## src/rtl/branch_pc_sequencer.sv

```systemverilog
// PC sequencer fed by the branch evaluator's taken bit: advances or redirects the fetch PC,
// raises a timed flush on redirects and keeps saturating branch/taken statistics.
module branch_pc_sequencer #(
    parameter int unsigned    PC_W      = 32,
    parameter logic [PC_W-1:0] RESET_PC = '0,
    parameter int unsigned    FLUSH_CYC = 2
) (
    input  logic            clk,
    input  logic            rst,
    input  logic            stall,
    input  logic            br_valid,
    input  logic            br_taken,
    input  logic [PC_W-1:0] br_pc,
    input  logic [15:0]     br_offset,
    output logic [PC_W-1:0] pc_out,
    output logic            fetch_valid,
    output logic            flush,
    output logic            redirect,
    output logic [15:0]     branch_cnt,
    output logic [15:0]     taken_cnt
);

    localparam int unsigned FCNT_W  = 3;
    localparam int unsigned CNT_W   = 16;
    localparam logic [CNT_W-1:0] CNT_MAX = '1;

    typedef enum logic [1:0] {
        INIT  = 2'd0,
        RUN   = 2'd1,
        FLUSH = 2'd2
    } state_t;

    state_t            state;
    logic [FCNT_W-1:0] fcnt;
    logic [PC_W-1:0]   off_ext;
    logic [PC_W-1:0]   br_base;
    logic [PC_W-1:0]   target;
    logic [PC_W-1:0]   pc_seq;

    // Target is word aligned: branch PC low bits are dropped, offset is in words.
    assign off_ext = PC_W'($signed(br_offset));
    assign br_base = br_pc & ~PC_W'(3);
    assign target  = br_base + PC_W'(4) + (off_ext << 2);
    assign pc_seq  = pc_out + PC_W'(4);

    always_ff @(posedge clk or posedge rst) begin
        if (rst) begin
            state       <= INIT;
            pc_out      <= RESET_PC;
            fetch_valid <= 1'b0;
            flush       <= 1'b0;
            redirect    <= 1'b0;
            branch_cnt  <= '0;
            taken_cnt   <= '0;
            fcnt        <= '0;
        end else begin
            redirect <= 1'b0;
            case (state)
                INIT: begin
                    state       <= RUN;
                    fetch_valid <= 1'b1;
                end
                RUN: begin
                    flush <= 1'b0;
                    if (!stall) begin
                        if (br_valid && br_taken) begin
                            pc_out   <= target;
                            redirect <= 1'b1;
                            flush    <= 1'b1;
                            fcnt     <= FCNT_W'(FLUSH_CYC - 1);
                            state    <= (FLUSH_CYC == 1) ? RUN : FLUSH;
                            if (taken_cnt != CNT_MAX) taken_cnt <= taken_cnt + CNT_W'(1);
                        end else begin
                            pc_out <= pc_seq;
                        end
                        if (br_valid && branch_cnt != CNT_MAX) begin
                            branch_cnt <= branch_cnt + CNT_W'(1);
                        end
                    end
                end
                FLUSH: begin
                    // Wrong-path branches are ignored; the countdown runs through stalls.
                    if (!stall) pc_out <= pc_seq;
                    if (fcnt == '0) begin
                        flush <= 1'b0;
                        state <= RUN;
                    end else begin
                        fcnt <= fcnt - FCNT_W'(1);
                    end
                end
                default: begin
                    state <= INIT;
                end
            endcase
        end
    end

endmodule

```

## config.mk

```make
export PLATFORM = ihp-sg13g2
export DESIGN_NAME = branch_pc_sequencer
export DESIGN_NICKNAME = d
export VERILOG_FILES = /design/src/rtl/branch_pc_sequencer.sv
export SDC_FILE = /design/constraint.sdc
export NUM_CORES = 1
export LEC_CHECK = 0
export ABC_AREA = 0
export ABC_CLOCK_PERIOD_IN_PS = 6850
export BUFFER_PORTS_ARGS = -buffer_cell sg13g2_buf_4
export CAP_MARGIN = 20
export CELL_PAD_IN_SITES_DETAIL_PLACEMENT = 0
export CELL_PAD_IN_SITES_GLOBAL_PLACEMENT = 1
export CORE_MARGIN = 25
export CORE_UTILIZATION = 47
export CTS_CLUSTER_SIZE = 7
export DETAILED_ROUTE_END_ITERATION = 10
export PLACE_DENSITY = 0.89
export SYNTH_ARGS = -nofsm -noshare
export SYNTH_HDL_FRONTEND = slang
export SYNTH_SLANG_ARGS = --single-unit
```

## constraint.sdc

```tcl
create_clock -name clk -period 6.85 [get_ports clk]
set_clock_uncertainty 0.15 [all_clocks]
set_input_delay 0.3425 -clock clk [delete_from_list [all_inputs] [get_ports clk]]
set_output_delay 0.3425 -clock clk [all_outputs]
set_load 0.02 [all_outputs]
```

==> run_results.csv, run 1 <==
group,metric,value,unit
synthesis,netlist_area,9470,um2
pwr,netSwitchingPower,0.000452,W
global_routing,initial_antenna_violation_count,0,
final_layout,finish.net_count,856,
global_routing,grt-ovfl-total,0,
critical_path,crit-reg2reg-launch,"pc_out[2]$_DFFE_PP0P_",
sta,clock.fmax,0.376,GHz
route,via_cell_ratio,6.37,
critical_path,timing.setup.critical_path_class,"reg -> reg",
synthesis,ys_ff_latch,70,
pwr,irDropWorstVdd,3.68,mV
route,drt_pre_antenna_iters,4,
floorplan,die_x,192,um
placement,gpl.final_weighted_congestion,0.555,
synthesis,synth.yosys.seq_area_share,36.2,%
cts,post_cts.resized_instances,0,
pwr,sw_frac_of_total,26.7,%
route,initialDrtViolationCount,374,
sta,setup_tns,0,ns
pwr,cellPowerDensity,144,nW/um2
worst_hold_path,min_path_type,"in -> reg",
global_routing,grt_use_total,8.20,%
final_layout,most-common-layout-cells,"115 x sg13g2_buf_4, 70 x sg13g2_dfrbpq_1, 67 x sg13g2_o21ai_1",
cts,cts_max_path_buffers,2,
final_layout,layout.cells.most_common,"sg13g2_buf_4",
pwr,p_leak,581,nW
floorplan,design.die.area,36900,um2
critical_path,worst_r2r_path_depth,12,
final_layout,diodes,0,
critical_path,endpoint_kind,"register",
cts,holdBufCountCts,0,
critical_path,critPathLaunchType,"register",
placement,io_buffer_count,115,
cts,tritoncts_num_sinks,70,
pwr,total_power,0.00169,W
placement,place.detailed.instances,784,
floorplan,row_count,37,
sta,period_share,38.8,%
critical_path,cp-startpoint,"pc_out[2]$_DFFE_PP0P_",
sta,setup_violations,0,
floorplan,nWellTaps,0,
floorplan,number_of_top_level_pins,120,
sta,drv_fanout,1,
final_layout,post_route_insts_no_fill,811,
floorplan,floorplan.initialDensity,48.0,%
cts,worst_skew_pair.late_latency,0.30,ns
route,drc,0,
pwr,combinational_power_share,24.3,%
synthesis,ys_warn_count,1,
cts,cts-buffers-inserted,17,
sta,drv_slew,0,
cts,cts_tree,"built",
run_status,outcome,"finished with violations",
sta,max-slew-margin-rel,82.0,%
synthesis,synthDistinctLibCells,36,
sta,max_slew.worst_pin.slew,0.452,ns
global_routing,grt_pass1_vias,5330,
critical_path,cp_data_arrival_time,2.67,ns
run,cap_violations,0,
sta,grt_setup_unrepaired,"no",
cts,cts-htree-levels,4,
final_layout,layout-area-overhead-vs-synth,23.8,%
sta,timing_hold_violations_final,0,
run_status,violated_checks,"max-fanout violations",
route,drtAntennaViolNets,0,
pwr,sequentialPowerShare,46.2,%
floorplan,die-height,192,um
cts,clk_pin_slew_worst_paths,0.03,ns
sta,fin_hold_ws,0.109,ns
synthesis,post_synth.cell_area_avg,13.8,um2
placement,place.detailed.hpwl,17.5,mm
global_routing,global_route_wire_length_before_repair,34.9,mm
worst_hold_path,worst_hold_path_stage_count,3,
critical_path,cp_data_required_time,6.87,ns
route,avgRoutedWirePerCell,27.4,um
synthesis,synthesis.instances,688,
synthesis,postSynth.topFlopCell,"sg13g2_dfrbpq_1",
route,dr_total_vias,5169,
pwr,p_int,0.00124,W
worst_hold_path,source_of_the_worst_hold_timing_path,"br_pc[30]",
route,wl,22.2,mm
critical_path,critPathMaxFanout,8,
cts,post-cts-setup-buffers,0,
final_layout,layout-drive-gt1-share,17.5,%
cts,ctsRootBufferMaster,"sg13g2_buf_8",
global_routing,grt_start_max_net_pins,17,
sta,period_minus_slack,2.66,ns
floorplan,coreArea,19700,um2
pwr,power.share.clock,29.6,%
-- worst paths after layout --
check	end	slack (ns)
worst max-delay path	pc_out[30]$_DFFE_PP0P_	4.19
worst min-delay path	pc_out[30]$_DFFE_PP0P_	0.11
worst max register to register	pc_out[30]$_DFFE_PP0P_	4.19
worst min register to register	fetch_valid$_DFFE_PP0P_	0.14
max in group asynchronous	pc_out[22]$_DFFE_PP0P_	5.41
min in group asynchronous	taken_cnt[0]$_DFFE_PP0P_	0.22
-- cells in the mapped netlist (8+ instances only) --
master	n	share of area (%)
sg13g2_a21o_1	20	2.7
sg13g2_a21oi_1	50	4.8
sg13g2_a221oi_1	16	2.5
sg13g2_a22oi_1	16	1.8
sg13g2_and2_1	25	2.4
sg13g2_and3_1	10	1.3
sg13g2_buf_1	43	3.3
sg13g2_dfrbpq_1	70	36
sg13g2_inv_1	33	1.9
sg13g2_mux2_1	8	1.5
sg13g2_nand2_1	65	5.0
sg13g2_nand2b_1	15	1.4
sg13g2_nand3_1	39	3.7
sg13g2_nand4_1	12	1.4
sg13g2_nor2_1	64	4.9
sg13g2_nor3_1	16	1.5
sg13g2_nor4_1	9	1.0
sg13g2_o21ai_1	67	6.4
sg13g2_xnor2_1	45	6.9
sg13g2_xor2_1	21	3.2
-- stage by stage --
stage                     utilization (%)  area [um2]  setup WS [ns]
after floorplan                         -        9480           4.41
after global placement               55.4       10900           4.10
after detailed placement             55.4       10900           4.06
after CTS                            59.4       11700           4.17
after global routing                 59.4       11700           3.98
final                                59.4       11700           4.19
-- state kept, by name, indices dropped and copies added, names as in the netlist --
register / flops
state: 2
pc_out: 30
redirect: 1
fetch_valid: 1
branch_cnt: 16
flush: 1
fcnt: 3
taken_cnt: 16
-- worst max-delay path, stage by stage, from the launching register on --
cell and delay [ns]:
sg13g2_dfrbpq_1 0.28, sg13g2_and4_2 0.24, sg13g2_nand4_1 0.24, sg13g2_nor4_2 0.30
sg13g2_and3_2 0.23, sg13g2_and4_1 0.25, sg13g2_and4_2 0.24, sg13g2_and3_1 0.21
sg13g2_nand2_2 0.08, sg13g2_a21oi_1 0.09, sg13g2_nand2_1 0.07, sg13g2_o21ai_1 0.05
sg13g2_nand3_1 0.09
-- final cells by class --
class	instances	area, um2
clock buffers	17	749
inverters	33	180
multi-input cells	534	5420
repair buffers	145	1890
flip-flops and latches	70	3430
fillers	1066	8010
tie cells	2	14.5
clock inverters	10	54.4
-- per-layer routing --
layer / wire length [um] / track usage [%] / part of all wire (%)
Metal2: 11800 / 21.3 / 53
Metal5: 0 / 0 / 0
Metal4: 639 / 0.207 / 2.9
Metal3: 9700 / 12.3 / 44
-- power by group through the flow --
stage / clock network (W) / registers, W / logic, W
global placement: 0 / 0.000776 / 0.000408
global route: 0.000524 / 0.000794 / 0.000452
finish: 0.000501 / 0.000782 / 0.000411
detailed placement: 0 / 0.000783 / 0.000414
CTS: 0.000506 / 0.000781 / 0.000418
floorplan: 0 / 0.000816 / 0.000174
-- kinds of logic (layout without fill, tap and decap cells) --
group,Yosys count,after routing,synth area share (%)
simple gates,291,291,27.4
flops,70,70,36.2
compound gates,169,169,18.2
other cells,1,2,0.0766
xor+xnor,66,66,10.1
buf+inv,83,205,6.53
mux,8,8,1.53
Note: power is estimated with default switching activity, not from simulation.
==> run 2, diff against run 1 <==
--- a/config.mk
+++ b/config.mk
@@ -6,16 +6,16 @@
 export NUM_CORES = 1
 export LEC_CHECK = 0
 export ABC_AREA = 0
-export ABC_CLOCK_PERIOD_IN_PS = 6850
+export ABC_CLOCK_PERIOD_IN_PS = 2400
 export BUFFER_PORTS_ARGS = -buffer_cell sg13g2_buf_4
 export CAP_MARGIN = 20
 export CELL_PAD_IN_SITES_DETAIL_PLACEMENT = 0
 export CELL_PAD_IN_SITES_GLOBAL_PLACEMENT = 1
 export CORE_MARGIN = 25
-export CORE_UTILIZATION = 47
+export CORE_UTILIZATION = 39
 export CTS_CLUSTER_SIZE = 7
 export DETAILED_ROUTE_END_ITERATION = 10
-export PLACE_DENSITY = 0.89
+export PLACE_DENSITY = 0.79
 export SYNTH_ARGS = -nofsm -noshare
 export SYNTH_HDL_FRONTEND = slang
 export SYNTH_SLANG_ARGS = --single-unit
==> constraint.sdc (replaced) <==
create_clock -name clk -period 2.4 [get_ports clk]
set_clock_uncertainty 0.15 [all_clocks]
set_input_delay 0.12 -clock clk [delete_from_list [all_inputs] [get_ports clk]]
set_output_delay 0.12 -clock clk [all_outputs]
set_load 0.02 [all_outputs]
==> run_results.csv, run 2 (same netlist as run 1, synthesis figures left out) <==
group,metric,value,unit
critical_path,rrSetupSlack,0.16,ns
floorplan,die-height,206,um
pwr,combinational_power_share,25.1,%
critical_path,timing.setup.critical_path_class,"in -> reg",
critical_path,slowest_stage,"sg13g2_dlygate4sd3_1",
final_layout,layout-drive-gt1-share,17.8,%
global_routing,grt_pass1_vias,5366,
global_routing,global_route_wire_length_before_repair,34.8,mm
route,initialDrtViolationCount,226,
sta,fin_hold_ws,-0.00375,ns
sta,drv_fanout,1,
cts,cts-buffers-inserted,17,
critical_path,critPathLaunchType,"input port",
route,wl,22.2,mm
final_layout,finish.net_count,889,
critical_path,critPathMaxFanout,4,
sta,setup_tns,0,ns
sta,max-slew-margin-rel,83.2,%
pwr,irDropWorstVdd,15.0,mV
critical_path,path_common_cell,"sg13g2_o21ai_1",
final_layout,top_register,"pc_out",
sta,timing_hold_violations_final,1,
final_layout,most-common-layout-cells,"115 x sg13g2_buf_4, 69 x sg13g2_dfrbpq_1, 67 x sg13g2_o21ai_1",
cts,worst_skew_pair.late_latency,0.29,ns
pwr,netSwitchingPower,0.00129,W
pwr,sw_frac_of_total,26.5,%
sta,setup_violations,0,
floorplan,floorplan.initialDensity,40.4,%
pwr,p_int,0.00356,W
critical_path,cp_data_arrival_time,2.27,ns
final_layout,layout.cells.most_common,"sg13g2_buf_4",
floorplan,coreArea,23400,um2
cts,tritoncts_num_sinks,70,
pwr,power.share.clock,29.4,%
run_status,violated_checks,"negative hold slack, max-fanout violations",
floorplan,nWellTaps,0,
pwr,p_leak,789,nW
critical_path,endpoint_kind,"register",
global_routing,grt_use_total,7.08,%
sta,period_share,93.9,%
run_status,outcome,"finished with violations",
global_routing,grt-ovfl-total,0,
pwr,sequentialPowerShare,45.5,%
critical_path,path_cells,"buf_4, nor2_2, a221oi_1, o21ai_1, a21oi_2, o21ai_1, buf_2, nand3b_1, nor2b_1, buf_2, a21oi_1, o21ai_1, nor2_1, o21ai_1, dlygate4sd3_1, nand3_1",
placement,place.detailed.hpwl,18.1,mm
route,dr_total_vias,5184,
cts,ctsRootBufferMaster,"sg13g2_buf_8",
floorplan,number_of_top_level_pins,120,
cts,cts_tree,"built",
final_layout,top_regs,"pc_out (30), branch_cnt (16), taken_cnt (16)",
pwr,total_power,0.00485,W
route,via_cell_ratio,6.14,
critical_path,crit-reg2reg-launch,"pc_out[4]$_DFFE_PP0P_",
route,avgRoutedWirePerCell,26.3,um
cts,clk_pin_slew_worst_paths,0.03,ns
run,cap_violations,0,
sta,max_slew.worst_pin.slew,0.422,ns
sta,period_minus_slack,2.25,ns
floorplan,design.die.area,42400,um2
critical_path,cp_data_required_time,2.42,ns
global_routing,grt_start_max_net_pins,17,
global_routing,initial_antenna_violation_count,0,
worst_hold_path,min_path_type,"in -> async",
floorplan,die_x,206,um
placement,io_buffer_count,115,
pwr,cellPowerDensity,401,nW/um2
final_layout,diodes,0,
sta,drv_slew,0,
route,drc,0,
cts,cts-htree-levels,4,
final_layout,layout-area-overhead-vs-synth,27.7,%
critical_path,worst_r2r_path_depth,12,
final_layout,largest_register_ff_count,30,
placement,gpl.final_weighted_congestion,0.554,
route,drtAntennaViolNets,0,
cts,cts_max_path_buffers,2,
critical_path,r2r_end,"pc_out[31]$_DFFE_PP0P_",
critical_path,cp_slowest_stage_delay,0.38,ns
floorplan,row_count,40,
sta,clock.fmax,0.444,GHz
final_layout,final_core_util,51.6,%
route,drt_pre_antenna_iters,4,
run 2: timing repair:
| item | 4_1_cts | 5_1_grt |
|---|---|---|
| hold endpoints to repair | 12 | 0 |
| setup endpoints to repair | 0 | 3 |
| setup buffers | 0 | 5 |
| resized for setup | 0 | 3 |
| hold buffers | 12 | 0 |
run 2: how the worst max path moves through the flow:
stage	startpoint	to	slack (ns)	depth (start not counted)
finish	br_pc[2]	pc_out[31]$_DFFE_PP0P_	0.15	16
global route	pc_out[4]$_DFFE_PP0P_	pc_out[31]$_DFFE_PP0P_	-0.02	12
CTS	br_pc[2]	pc_out[31]$_DFFE_PP0P_	0.09	15
detailed placement	br_pc[2]	pc_out[28]$_DFFE_PP0P_	0.06	14
global placement	br_pc[2]	pc_out[25]$_DFFE_PP0P_	0.1	14
floorplan	pc_out[2]$_DFFE_PP0P_	pc_out[31]$_DFFE_PP0P_	0.002	14
run 2: layer usage:
| metal | routed length (um) | GRT usage (%) | vias up |
|---|---|---|---|
| Metal1 | - | - | 2731 |
| Metal4 | 518 | 0 | 0 |
| Metal3 | 10400 | 11.8 | 88 |
| Metal5 | 0 | 0 | - |
| Metal2 | 11200 | 17.1 | 2365 |
run 2: critical path, delay by kind of cell:
family	cells	cell delay [ns]
and+or+nand+nor	5	0.49
AOI/OAI and AO/OA	7	1.00
buffers and inverters	4	0.67
run 2: cell type report:
| cell class | instances | area, um2 |
|---|---|---|
| clock buffer | 17 | 749 |
| clock inverter | 10 | 54.4 |
| fill | 1364 | 11300 |
| inverter | 33 | 180 |
| multi-input combinational | 534 | 5420 |
| sequential | 70 | 3430 |
| tie | 2 | 14.5 |
| timing repair buffer | 178 | 2240 |
run 2: power by group through the flow:
stage                     registers (W)  logic (W)  clock network [W]
after floorplan                 0.00233   0.000496                  0
after global placement          0.00221    0.00120                  0
after detailed placement        0.00222    0.00122                  0
after CTS                       0.00221    0.00123            0.00145
after global routing            0.00225    0.00134            0.00150
final                           0.00221    0.00122            0.00143
run 2: per-stage QoR:
step           instance area [um2]  cells  worst slack [ns]
6_report                     12100    844             0.147
5_1_grt                      12100    844           -0.0238
4_1_cts                      12000    839            0.0858
3_5_place_dp                 11000    800            0.0635
3_3_place_gp                 11000    800            0.0996
2_1_floorplan                 9480    689           0.00223
==> run 3, diff against run 2 <==
--- a/config.mk
+++ b/config.mk
@@ -15,7 +15,9 @@
 export CORE_UTILIZATION = 39
 export CTS_CLUSTER_SIZE = 7
 export DETAILED_ROUTE_END_ITERATION = 10
+export MAX_ROUTING_LAYER = Metal4
 export PLACE_DENSITY = 0.79
+export SLEW_MARGIN = 0
 export SYNTH_ARGS = -nofsm -noshare
 export SYNTH_HDL_FRONTEND = slang
 export SYNTH_SLANG_ARGS = --single-unit
==> run_results.csv, run 3 (same netlist as run 1, synthesis figures left out) <==
group,metric,value,unit
critical_path,path_cells,"buf_4, nor2_2, a221oi_1, o21ai_1, a21oi_2, o21ai_1, buf_2, nand3b_1, nor2b_1, buf_2, a21oi_1, o21ai_1, nor2_1, o21ai_1, dlygate4sd3_1, nand3_1",
final_layout,diodes,0,
route,drt_pre_antenna_iters,4,
global_routing,global_route_wire_length_before_repair,35.0,mm
critical_path,cp_slowest_stage_delay,0.38,ns
worst_hold_path,min_path_type,"in -> reg",
final_layout,fillCellCount,1362,
critical_path,number_of_buffer_and_inverter_stages_on_the_critical_path,4,
cts,tritoncts_num_sinks,70,
final_layout,layout-area-overhead-vs-synth,27.8,%
global_routing,grt_start_max_net_pins,17,
final_layout,finish.net_count,891,
critical_path,cp_data_required_time,2.42,ns
sta,max-slew-margin-rel,83.1,%
final_layout,top_regs,"pc_out (30), branch_cnt (16), taken_cnt (16)",
final_layout,largest_register_ff_count,30,
route,drtAntennaViolNets,0,
pwr,cellPowerDensity,400,nW/um2
route,dr_total_vias,5155,
pwr,irDropWorstVdd,15.0,mV
critical_path,critPathLaunchType,"input port",
placement,place.detailed.hpwl,18.1,mm
final_layout,layout.cells.most_common,"sg13g2_buf_4",
pwr,netSwitchingPower,0.00128,W
floorplan,nWellTaps,0,
critical_path,timing.setup.critical_path_class,"in -> reg",
cts,cts_max_path_buffers,2,
pwr,p_int,0.00356,W
sta,max_slew.worst_pin.slew,0.423,ns
run_status,outcome,"finished with violations",
pwr,power.share.clock,29.5,%
route,wl,22.2,mm
global_routing,grt_pass1_vias,5401,
placement,gpl.final_weighted_congestion,0.691,
critical_path,crit_cells,16,
sta,setup_tns,0,ns
global_routing,grt_use_total,9.83,%
sta,slack_of_the_critical_path,0.176,ns
route,via_cell_ratio,6.09,
sta,drv_fanout,1,
floorplan,row_count,40,
floorplan,design.die.area,42400,um2
global_routing,initial_antenna_violation_count,0,
floorplan,die_x,206,um
floorplan,coreArea,23400,um2
sta,period_share,92.7,%
cts,cts_tree,"built",
floorplan,floorplan.initialDensity,40.4,%
pwr,sw_frac_of_total,26.5,%
pwr,total_power,0.00485,W
floorplan,die-height,206,um
cts,cts-buffers-inserted,17,
run_status,violated_checks,"negative hold slack, max-fanout violations",
sta,drv_slew,0,
critical_path,path_common_cell,"sg13g2_o21ai_1",
critical_path,slowest_stage,"sg13g2_dlygate4sd3_1",
final_layout,top_register,"pc_out",
floorplan,number_of_top_level_pins,120,
sta,period_minus_slack,2.22,ns
critical_path,cp_data_arrival_time,2.24,ns
final_layout,most-common-layout-cells,"115 x sg13g2_buf_4, 69 x sg13g2_dfrbpq_1, 67 x sg13g2_o21ai_1",
sta,fin_hold_ws,-0.00566,ns
placement,place_worst_setup_slack,0.0635,ns
cts,cts-htree-levels,4,
critical_path,worst_r2r_path_depth,11,
placement,io_buffer_count,115,
pwr,sequentialPowerShare,45.5,%
cts,worst_skew_pair.late_latency,0.29,ns
sta,grt_setup_unrepaired,"no",
pwr,combinational_power_share,25.0,%
cts,ctsRootBufferMaster,"sg13g2_buf_8",
pwr,p_leak,788,nW
route,avgRoutedWirePerCell,26.2,um
run,cap_violations,0,
route,drc,0,
route,initialDrtViolationCount,219,
final_layout,layout-drive-gt1-share,17.6,%
sta,setup_violations,0,
critical_path,cp_top_family,"compound AO/OA/AOI/OAI gates",
worst_hold_path,worst_hold_path_stage_count,4,
sta,timing_hold_violations_final,3,
critical_path,endpoint_kind,"register",
final_layout,final_core_util,51.7,%
critical_path,critPathMaxFanout,4,
cts,clk_pin_slew_worst_paths,0.03,ns
global_routing,grt-ovfl-total,0,
sta,clock.fmax,0.450,GHz
-- run 3: cell types whose count changed in the layout (fill, tap and decap cells not counted) --
cell and change:
sg13g2_buf_1 +3, sg13g2_buf_2 -1
-- run 3: path summary, 6_finish.rpt --
check | startpoint | end | slack, ns
max | br_pc[2] | pc_out[31]$_DFFE_PP0P_ | 0.18
min | br_offset[0] | pc_out[2]$_DFFE_PP0P_ | -0.006
max reg2reg | pc_out[3]$_DFFE_PP0P_ | pc_out[31]$_DFFE_PP0P_ | 0.18
min reg2reg | fcnt[2]$_DFFE_PP0P_ | fcnt[2]$_DFFE_PP0P_ | 0.14
max in group asynchronous | rst | pc_out[13]$_DFFE_PP0P_ | 1.42
min in group asynchronous | rst | pc_out[30]$_DFFE_PP0P_ | 0
-- run 3: timing repair --
item | in CTS | in global routing
setup endpoints to repair | 0 | 2
setup buffers | 0 | 7
hold endpoints to repair | 12 | 0
hold buffers | 12 | 0
resized for setup | 0 | 3
-- run 3: power groups by stage --
stage	logic (W)	clock network [W]	registers, W
final	0.00121	0.00143	0.00221
after global placement	0.00120	0	0.00221
after detailed placement	0.00122	0	0.00222
after CTS	0.00123	0.00145	0.00221
after global routing	0.00135	0.00150	0.00225
after floorplan	0.000496	0	0.00233
-- run 3: cell type report --
type                    instances  area, um2  area share [%]
tie cells                       2       14.5           0.120
clock buffers                  17        749            6.19
flip-flops and latches         70       3430            28.3
repair buffers                180       2260            18.6
clock inverters                10       54.4           0.450
inverters                      33        180            1.48
multi-input cells             534       5420            44.8
-- run 3: tightest hold or removal path: stages --
cell and delay [ns]:
sg13g2_buf_4 0.06, sg13g2_xnor2_1 0.07, sg13g2_a22oi_1 0.09, sg13g2_o21ai_1 0.05
-- run 3: metal layers --
metal   vias to the layer above  routed length [um]  track usage (%)
Metal5                        -                   0                -
Metal4                        0                 498                0
Metal3                       81               10400             11.8
Metal2                     2336               11300             17.1
Metal1                     2738                   -                -
-- run 3: metrics by stage --
step	std cells	instance area, um2
detailed placement	800	11000
global placement	800	11000
CTS	839	12000
global route	846	12100
floorplan	689	9480
finish	846	12100
